**src/rtl/fir_coeff_loader.sv**
```systemverilog
// ---------------------------------------------------------------------------
// fir_coeff_loader
//
// Streaming coefficient writer for the FIR MAC chain. A frame of C_NUM
// signed coefficients arrives on a valid/ready stream and is collected in a
// shadow bank. After the last beat, one COMMIT cycle copies the whole shadow
// bank into the active bank in a single edge. The taps therefore never show
// a half-updated bank.
//
// Ports
//   clk_i        rising-edge clock
//   rst_ni       asynchronous active-low reset
//   s_valid_i    input beat valid
//   s_ready_o    loader can accept a beat (decoded from state only)
//   s_sof_i      beat carries tap 0 of a new frame
//   s_data_i     signed coefficient, C_W bits
//   coeff_out_o  active bank, tap k at [k*C_W +: C_W]
//   busy_o       high while in LOAD or COMMIT
//   load_done_o  one-cycle pulse, new bank visible on coeff_out_o
//   load_err_o   one-cycle pulse, protocol error (orphan beat or abort)
//
// State table
//   state     | meaning
//   ST_IDLE   | waiting for a start-of-frame beat, s_ready=1
//   ST_LOAD   | collecting taps 1..C_NUM-1 into the shadow bank, s_ready=1
//   ST_COMMIT | one-cycle bubble, shadow copied to active, s_ready=0
// ---------------------------------------------------------------------------
module fir_coeff_loader #(
    parameter int C_W   = 12,
    parameter int C_NUM = 32
) (
    input  logic                   clk_i,
    input  logic                   rst_ni,
    input  logic                   s_valid_i,
    output logic                   s_ready_o,
    input  logic                   s_sof_i,
    input  logic [C_W-1:0]         s_data_i,
    output logic [C_NUM*C_W-1:0]   coeff_out_o,
    output logic                   busy_o,
    output logic                   load_done_o,
    output logic                   load_err_o
);

    localparam int IDX_W = $clog2(C_NUM + 1);

    localparam logic [1:0] ST_IDLE   = 2'd0;
    localparam logic [1:0] ST_LOAD   = 2'd1;
    localparam logic [1:0] ST_COMMIT = 2'd2;

    localparam logic [IDX_W-1:0] IDX_ONE  = IDX_W'(1);
    localparam logic [IDX_W-1:0] IDX_LAST = IDX_W'(C_NUM - 1);

    logic [1:0]       state_q, state_d;
    logic [IDX_W-1:0] idx_q, idx_d;
    logic             done_q, done_d;
    logic             err_q, err_d;

    logic [C_W-1:0]   shadow_q [C_NUM];
    logic [C_W-1:0]   active_q [C_NUM];

    logic             accept;
    logic             wr_en;
    logic [IDX_W-1:0] wr_idx;
    logic             commit;

    // Readiness depends on the state register only, never on s_valid_i,
    // so the source sees a stable s_ready for the whole cycle.
    assign s_ready_o = (state_q != ST_COMMIT);
    assign busy_o    = (state_q != ST_IDLE);
    assign accept    = s_valid_i && s_ready_o;

    always_comb begin
        state_d = state_q;
        idx_d   = idx_q;
        done_d  = 1'b0;
        err_d   = 1'b0;
        wr_en   = 1'b0;
        wr_idx  = '0;
        commit  = 1'b0;

        unique case (state_q)
            ST_IDLE: begin
                if (accept) begin
                    if (s_sof_i) begin
                        wr_en   = 1'b1;
                        wr_idx  = '0;
                        idx_d   = IDX_ONE;
                        state_d = (C_NUM == 1) ? ST_COMMIT : ST_LOAD;
                    end else begin
                        // Beat without a frame to belong to: drop it.
                        err_d = 1'b1;
                    end
                end
            end

            ST_LOAD: begin
                if (accept) begin
                    wr_en = 1'b1;
                    if (s_sof_i) begin
                        // Restart: tap 0 of the new frame, older entries
                        // get overwritten as the new frame streams in.
                        wr_idx = '0;
                        idx_d  = IDX_ONE;
                        err_d  = 1'b1;
                    end else begin
                        wr_idx = idx_q;
                        idx_d  = idx_q + IDX_ONE;
                        if (idx_q == IDX_LAST) begin
                            state_d = ST_COMMIT;
                        end
                    end
                end
            end

            ST_COMMIT: begin
                commit  = 1'b1;
                done_d  = 1'b1;
                idx_d   = '0;
                state_d = ST_IDLE;
            end

            default: begin
                state_d = ST_IDLE;
                idx_d   = '0;
            end
        endcase
    end

    always_ff @(posedge clk_i or negedge rst_ni) begin
        if (!rst_ni) begin
            state_q <= ST_IDLE;
            idx_q   <= '0;
            done_q  <= 1'b0;
            err_q   <= 1'b0;
        end else begin
            state_q <= state_d;
            idx_q   <= idx_d;
            done_q  <= done_d;
            err_q   <= err_d;
        end
    end

    always_ff @(posedge clk_i or negedge rst_ni) begin
        if (!rst_ni) begin
            for (int k = 0; k < C_NUM; k++) begin
                shadow_q[k] <= '0;
            end
        end else if (wr_en) begin
            for (int k = 0; k < C_NUM; k++) begin
                if (wr_idx == IDX_W'(k)) begin
                    shadow_q[k] <= s_data_i;
                end
            end
        end
    end

    // The whole bank moves on one edge; this is the only place the active
    // bank is written outside of reset.
    always_ff @(posedge clk_i or negedge rst_ni) begin
        if (!rst_ni) begin
            for (int k = 0; k < C_NUM; k++) begin
                active_q[k] <= '0;
            end
        end else if (commit) begin
            for (int k = 0; k < C_NUM; k++) begin
                active_q[k] <= shadow_q[k];
            end
        end
    end

    for (genvar g = 0; g < C_NUM; g++) begin : g_flat
        assign coeff_out_o[g*C_W +: C_W] = active_q[g];
    end

    assign load_done_o = done_q;
    assign load_err_o  = err_q;

endmodule

```
**config.mk**
```make
export PLATFORM = ihp-sg13g2
export DESIGN_NAME = fir_coeff_loader
export DESIGN_NICKNAME = d
export VERILOG_FILES = /design/src/rtl/fir_coeff_loader.sv
export SDC_FILE = /design/constraint.sdc
export NUM_CORES = 1
export LEC_CHECK = 0
export BUFFER_PORTS_ARGS = -buffer_cell sg13g2_buf_2
export CORE_MARGIN = 25
export CORE_UTILIZATION = 51
export CTS_CLUSTER_DIAMETER = 40
export DETAILED_ROUTE_END_ITERATION = 8
export PLACE_DENSITY = 0.78
export RECOVER_POWER = 50
export SLEW_MARGIN = 20
export SYNTH_ARGS = -nofsm -noshare
export SYNTH_HDL_FRONTEND = slang
export SYNTH_SLANG_ARGS = --single-unit
```
**constraint.sdc**
```tcl
create_clock -name clk_i -period 1.55 [get_ports clk_i]
set_clock_uncertainty 0.2 [all_clocks]
set_input_delay 0.31 -clock clk_i [delete_from_list [all_inputs] [get_ports clk_i]]
set_output_delay 0.31 -clock clk_i [all_outputs]
set_load 0.02 [all_outputs]
```
* After elaboration in Yosys (flattened, before gate mapping) *
Cells that the tools add are included.

storage, ports and cells
  register bits = 778
  input bits = 16
  output and inout port bits = 388

cells by class
  add/subtract/negate cells = 1
  equality and inequality tests = 40
  muxes and demuxes = 22
  reduce and logical (&&, ||, !) cells = 38

operators by type and width
  kind                                                 count
  equality test 6 x 5 -> 1 bit, second input constant  17
  AND reduction 2 bit                                  32
  equality test 6 x 4 -> 1 bit, second input constant  8
  2-to-1 mux 6 bit                                     7
  equality test 6 x 3 -> 1 bit, second input constant  4
  equality test 6 x 2 -> 1 bit, second input constant  2
  inequality test 2 bit, second input constant         6
  case mux 6 bit (2 select lines)                      1
  2-to-1 mux 2 bit                                     5
  adder 6 x 1 -> 6 bit, second input constant          1
  equality test 6 x 1 -> 1 bit, second input constant  1
  logical NOT 6 bit                                    1
  2-to-1 mux 1 bit                                     6
  AND reduction 5 bit                                  1
  case mux 1 bit (2 select lines)                      2
  case mux 2 bit (2 select lines)                      1
  AND reduction 3 bit                                  1
  equality test 2 x 1 -> 1 bit, second input constant  1
  equality test 2 bit, second input constant           1
  logical NOT 2 bit                                    1
  nonzero test 2 bit                                   1
  logical AND 1 bit                                    1

* Longest topological paths before layout *
Gate-level depths: netlist of the first run.

  word-level depth = 6
  gate-level depth with buffers = 9
  mapped depth without buffers = 4

* Worst setup path after synthesis of the first run *
OpenSTA, ideal clock, no wires.

  kind = input to register
  start = in s_sof_i
  end = reg shadow_q[100] in the netlist's numbering
  setup time = 0.122 ns
  arrival = 1.258 ns
  data required time = 1.228 ns
  setup slack = -0.030 ns
  cell stages on the path = 8
  path buffers = 4
  path through = buf_8 nand2b_1 buf_4 nor4_2 nor2b_2 buf_8 buf_16 mux2_1

on the way
  cells in the longest elaborated chain, start to end = 5
  elaborated cells between the ends (all ways) = 8

RTL lines
  element                                   line  source
  from (decl)                               36    input logic s_sof_i,
  2-to-1 mux 6 bit                          99    if (s_sof_i) begin
  2-to-1 mux 6 bit                          97    if (accept) begin
  2-to-1 mux 6 bit                          n/a
  equality test 6 x 5 -> 1 bit              150   if (wr_idx == IDX_W'(k)) begin
  AND reduction 2 bit (no source line) (*)  n/a
  to (signal, indexed assignment)           151   shadow_q[k] <= s_data_i;
  to (decl)                                 58    logic [C_W-1:0] shadow_q [C_NUM];

Mark *: on every way between the ends. The rest lies on a longest branch, timed or not.
A chain may end at the register's enable or synchronous reset.

==> summary.md, run 1 <==
| Metric | Value |
|---|---|
| WHS Endpoint | `load_err_o$_DFF_PN0_` |
| R2R setup slack | `-40 ps` |
| # DRC | `0` |
| Pins over their fanout limit | `1` |
| Synthesis-to-layout area growth | `30.5%` |
| Largest net degree at the start of global routing | `17` |
| RR Startpoint | `idx_q[5]$_DFFE_PN0P_` |
| Worst Hold Path Cells | `4` |
| Final setup fails | `228` |
| Die Area | `143000 sq um` |
| GRT Total Usage | `10.8%` |
| Final core utilization | `67.3%` |
| Worst min path class | `in2reg` |
| Number of port buffers | `403` |
| Rows | `86` |
| Tmin final | `1720 ps` |
| Hpwl dp | `88300 microns` |
| Maximum fanout along the worst path | `7` |
| Drt pass-1 iters | `5` |
| GR Overflow Total | `0` |
| ANT cells | `0` |
| R2R depth | `8` |
| Tap Count | `0` |
| Share of the synthesized area in the top cell type | `69.3%` |
| Layout Nets | `2734` |
| Clk slew on worst S/H paths | `20 ps` |
| CTS tree | `done` |
| First-pass GRT wire length | `174000 microns` |
| FF-to-FF End | `shadow_q[38]$_DFFE_PN0P_` |
| Max Cap Violations | `0` |
| Ys flop type | `dfrbpq_1` |
| CTS Buf Count | `177` |
| Final WS setup | `-171 ps` |
| Cell Area, Synth | `55000 sq um` |
| Slew Limit Fails | `0` |
| Hold Vio Cnt, Final | `0` |
| Core Region | `107000 sq um` |
| Slew of the pin with the lowest slew margin | `343 ps` |
| Post-synth top area cell | `dfrbpq_1` |
| Area contributors post-synth | `dfrbpq_1, mux2_1, buf_1` |
| Die X | `378 microns` |
| Sink Count | `778` |
| Yosys warnings | `1` |
| Leak | `2950 nW` |
| FMAX | `581 MHz` |
| Ports | `404` |
| Vias | `18000` |
| RSZ-0062 raised after global routing | `true` |
| Drt initial violations | `1045` |
| Final worst-path cycle share | `111%` |
| Initial Util | `51.6%` |
| Metal4 wire len | `1940 microns` |
| Pwr Density | `815 nW/um^2` |
| Slew headroom | `86.3%` |
| Fin Setup TNS | `-11020 ps` |
| H-tree lvl count | `5` |
| Status | `finished with violations` |
| Clk buf depth | `4` |
| Post-Syn Area per Cell | `30.5 sq um` |
| Synth Net Count | `1821` |
| DIE HEIGHT | `378 microns` |
| Commonest cells in the synthesized netlist | `dfrbpq_1, mux2_1, buf_1` |
| Failing checks | `fanout limit, setup timing` |
| Worst skew pair latency | `420 ps` |
| Flip-flop and latch count after synthesis | `778` |
| Count leader, synth | `dfrbpq_1` |
| Worst setup path class | `in2async` |
| GPL Wtd Cong | `0.586` |
| Hold_ws | `104 ps` |
| DP Worst Slack | `-192 ps` |
| Vias in the first global route | `19800` |
| Metal2 Wirelength | `65000 microns` |
| Cell variety after synth | `32` |
| Critical Path RT | `1590 ps` |
| Cells after synthesis | `1805` |
| Share of cells above drive strength 1 | `32.4%` |
| WL/cell | `43.6 microns` |
| Vias per cell | `6.45` |
| Seq/Total Area, Yosys | `69.3%` |
| Hold_sp | `s_valid_i` |
| Clk root buf | `buf_16` |
| Detail Route Antenna Nets | `0` |
| CP startpoint kind | `input pin` |
| Metal3 routed WL | `54900 microns` |
| Wirelength, routed | `122000 microns` |
| Initial antenna violation count | `0` |
| CP Capture Type | `asynchronous set/reset pin` |
| CP arrival | `1770 ps` |
| Maximum vdd drop | `0.0190 V` |
[layout by cell type (no fill, tap or decap), drive strengths merged, types with 2 or more instances in the layout]
cell	synthesis	routed
nand2b	8	8
a21oi	7	7
nand3	4	4
a21o	2	2
nor3	11	11
nor2b	9	9
dlygate4sd3	0	11
inv	3	61
nand4	2	2
or2	5	5
and4	2	2
nand2	18	18
mux2	768	768
nor4	5	5
nor2	14	14
buf	159	1081
dfrbpq	778	778
o21ai	5	5
[where the power goes]
group | total [W] | switching, W | internal [W]
sequential | 0.0306 | 0.000889 | 0.0297
combinational | 0.00218 | 0.000949 | 0.00124
clock | 0.0257 | 0.00742 | 0.0182
[per-layer routing]
metal,track usage (%),share of wire (%)
Metal2,26.1,53
Metal3,17.8,45
Metal4,0.150,1.6
Metal5,0,0.0099
[critical path, cell delays in order]
cell and delay, ps:
dlygate4sd3_1 350, buf_1 120, buf_1 310, buf_1 240
buf_1 210, buf_1 220
[state kept, by name, summed over array words and instances, names as in the netlist]
signal and count:
coeff_out_o 384, shadow_q 384, idx_q 6, state_q 2
load_done_o 1, load_err_o 1
[final cells by class]
class                           instances  area [sq um]
Fill cell                            4086         34800
Inverter                                3          16.3
Timing Repair Buffer                  893          9390
Clock buffer                          199          8740
Multi-Input combinational cell        865         15000
Clock inverter                         58           415
Sequential cell                       778         38100
[per-stage QoR]
stage	std cells	instance area, sq um	power (W)
after global placement	2479	62000	0.0327
final	2796	71700	0.0584
after floorplan	1805	55000	0.0316
after global routing	2796	71700	0.0596
after CTS	2750	71400	0.0584
after detailed placement	2481	62000	0.0329
[how the worst max path moves through the flow]
| stage | endpoint | startpoint |
|---|---|---|
| 2_1_floorplan | shadow_q[311]$_DFFE_PN0P_ | s_sof_i |
| 3_3_place_gp | shadow_q[263]$_DFFE_PN0P_ | s_valid_i |
| 3_5_place_dp | shadow_q[258]$_DFFE_PN0P_ | s_sof_i |
| 4_1_cts | s_ready_o | state_q[1]$_DFFE_PN0P_ |
| 5_1_grt | busy_o | state_q[0]$_DFFE_PN0P_ |
| 6_report | coeff_out_o[294]$_DFFE_PN0P_ | rst_ni |
[cells by family (layout without fill, tap and decap cells)]
group           count (synthesis)  after routing  share of synthesized area (%)
simple gates                   80             80                           1.59
compound gates                 16             16                          0.300
xor+xnor                        1              1                         0.0264
buf+inv                       162           1153                           3.42
flops                         778            778                           69.3
mux                           768            768                           25.3
[timing repair]
action                                  in CTS  in global routing
endpoints found under the setup margin      31                236
endpoints found under the hold margin       18                 22
setup buffers                                6                 41
hold buffers                                 6                  5
pin swaps                                    1                 19
gates resized for setup                      7                 39
No activity file was read; power rests on OpenSTA's default activity.
==> inputs of run 2 (changes only) <==
- CORE_UTILIZATION: 51 -> 52
- CTS_BUF_LIST: default -> sg13g2_buf_8
- PLACE_DENSITY: 0.78 -> 0.79
==> summary.md, run 2 (synthesized netlist as in run 1, its figures left out) <==
| Metric | Value |
|---|---|
| Clk root buf | `buf_8` |
| Wirelength, routed | `117000 microns` |
| Tap Count | `0` |
| Reg area | `38100 sq um` |
| Pins over their fanout limit | `1` |
| CP dominant cell by count | `buf_1` |
| Synthesis-to-layout area growth | `22.4%` |
| Top sig layer | `Metal5` |
| Post-placement cell count | `2487` |
| Seq pwr share | `64.0%` |
| Detail Route Antenna Nets | `0` |
| Vias per cell | `6.36` |
| CP Capture Type | `asynchronous set/reset pin` |
| CP startpoint kind | `input pin` |
| Die X | `375 microns` |
| Critical Path RT | `1640 ps` |
| Initial antenna violation count | `0` |
| GPL Wtd Cong | `0.589` |
| ANT cells | `0` |
| Most frequent cells in the layout | `dfrbpq_1, mux2_1, buf_2` |
| Final WS setup | `-10.7 ps` |
| CP cell instances | `dlygate4sd3_1 -> buf_1 -> buf_16 -> buf_1 -> buf_1 -> buf_2` |
| Die Area | `141000 sq um` |
| Final core utilization | `64.5%` |
| CTS Buf Count | `175` |
| RSZ-0062 raised after global routing | `true` |
| Core Region | `104000 sq um` |
| Pwr Density | `709 nW/um^2` |
| Hold_ws | `111 ps` |
| Metal3 routed WL | `54100 microns` |
| Sink Count | `778` |
| Hold Vio Cnt, Final | `0` |
| Rows | `85` |
| Share of cells above drive strength 1 | `31.8%` |
| Worst min path class | `reg2reg` |
| Switching share of power | `16.0%` |
| Metal4 wire len | `1670 microns` |
| Metal2 Wirelength | `61100 microns` |
| Maximum fanout along the worst path | `8` |
| CTS tree | `done` |
| Worst Path Buf+Inv | `6` |
| Area of the multi-input gates | `15000 sq um` |
| H-tree lvl count | `5` |
| Largest net degree at the start of global routing | `17` |
| Drt pass-1 iters | `4` |
| DP Worst Slack | `-453 ps` |
| Max Cap Violations | `0` |
| Slew headroom | `86.6%` |
| Number of port buffers | `403` |
| Vias in the first global route | `19500` |
| Combinational share of power | `4.4%` |
| Worst setup path class | `in2async` |
| GR Overflow Total | `0` |
| Vias | `17600` |
| CP arrival | `1650 ps` |
| Failing checks | `fanout limit, setup timing` |
| Layout Nets | `2719` |
| FMAX | `641 MHz` |
| Clk buf depth | `4` |
| Leak | `2940 nW` |
| Final worst-path cycle share | `101%` |
| Tmin final | `1560 ps` |
| WL/cell | `42.2 microns` |
| Initial Util | `52.7%` |
| NetSw | `0.00762 W` |
| FILL cells | `4326` |
| Slew Limit Fails | `0` |
| Hpwl dp | `89200 microns` |
| Drt initial violations | `848` |
| Power Internal | `0.0401 W` |
| Non-filler cells, final | `2770` |
| Final setup fails | `19` |
| Clk slew on worst S/H paths | `30 ps` |
| # DRC | `0` |
| Slew of the pin with the lowest slew margin | `336 ps` |
| Maximum vdd drop | `0.0103 V` |
| Worst skew pair latency | `440 ps` |
| Status | `finished with violations` |
| Ports | `404` |
| Crit-path max cell delay | `350 ps` |
| CP max-delay cell | `dlygate4sd3_1` |
| First-pass GRT wire length | `169000 microns` |
| DIE HEIGHT | `375 microns` |
| Top delay family on crit path | `buffers and inverters` |
| Most common cell after layout, fill and taps aside | `dfrbpq_1` |
| GRT Total Usage | `10.6%` |
| Clock share of power | `31.5%` |
-- run 2: cell types whose count changed in the layout (fill, tap and decap cells not counted), moves of 3 or more --
cell | previous run | this run
buf_8 | 83 | 270
buf_1 | 263 | 249
inv_4 | 9 | 13
dfrbpq_2 | 6 | 3
dfrbpq_1 | 772 | 775
dlygate4sd3_1 | 11 | 16
buf_16 | 199 | 8
inv_2 | 28 | 19
buf_4 | 36 | 28
-- run 2: cell type report --
type	count	share of cell area, %
Inverter	3	0.0324
Timing Repair Buffer	880	13.7
Sequential cell	778	56.7
Clock inverter	53	0.577
Clock buffer	191	6.70
Multi-Input combinational cell	865	22.3
-- run 2: path summary, 6_finish.rpt --
kind / slack (ps) / from / end / cells after the start
hold reg to reg: 110 / shadow_q[381]$_DFFE_PN0P_ / coeff_out_o[9]$_DFFE_PN0P_ / 1
max in group clk_i: -10 / s_sof_i / idx_q[5]$_DFFE_PN0P_ / 7
hold / removal: 110 / shadow_q[381]$_DFFE_PN0P_ / coeff_out_o[9]$_DFFE_PN0P_ / 1
setup / recovery: -10 / rst_ni / shadow_q[370]$_DFFE_PN0P_ / 6
min in group asynchronous: 380 / rst_ni / idx_q[1]$_DFFE_PN0P_ / 3
setup reg to reg: -10 / state_q[0]$_DFFE_PN0P_ / shadow_q[349]$_DFFE_PN0P_ / 8
-- run 2: stage by stage --
stage,area [sq um],power [W],TNS [ps]
after floorplan,55000,0.0316,-163
after global placement,61700,0.0328,-36960
after detailed placement,61800,0.0329,-86980
after CTS,67200,0.0478,-141
after global routing,67300,0.0489,-2590
final,67300,0.0477,-86.3
-- run 2: power by group through the flow --
stage | clock, W | sequential, W | combinational, W
after floorplan | 0 | 0.0303 | 0.00132
after global placement | 0 | 0.0308 | 0.00201
after detailed placement | 0 | 0.0308 | 0.00210
after CTS | 0.0151 | 0.0306 | 0.00214
after global routing | 0.0159 | 0.0307 | 0.00230
final | 0.0150 | 0.0306 | 0.00212
-- run 2: repair_timing --
item / 4_1_cts / 5_1_grt
gates resized for setup: 33 / 40
setup buffers: 14 / 12
setup endpoints to repair: 262 / 270
hold endpoints to repair: 44 / 0
pin swaps: 5 / 11
hold buffers: 16 / 0
-- run 2: layer usage --
metal | GRT usage, % | up-vias
Metal1 | - | 8854
Metal4 | 0.257 | 4
Metal5 | 0 | -
Metal2 | 24.9 | 8581
Metal3 | 17.8 | 180
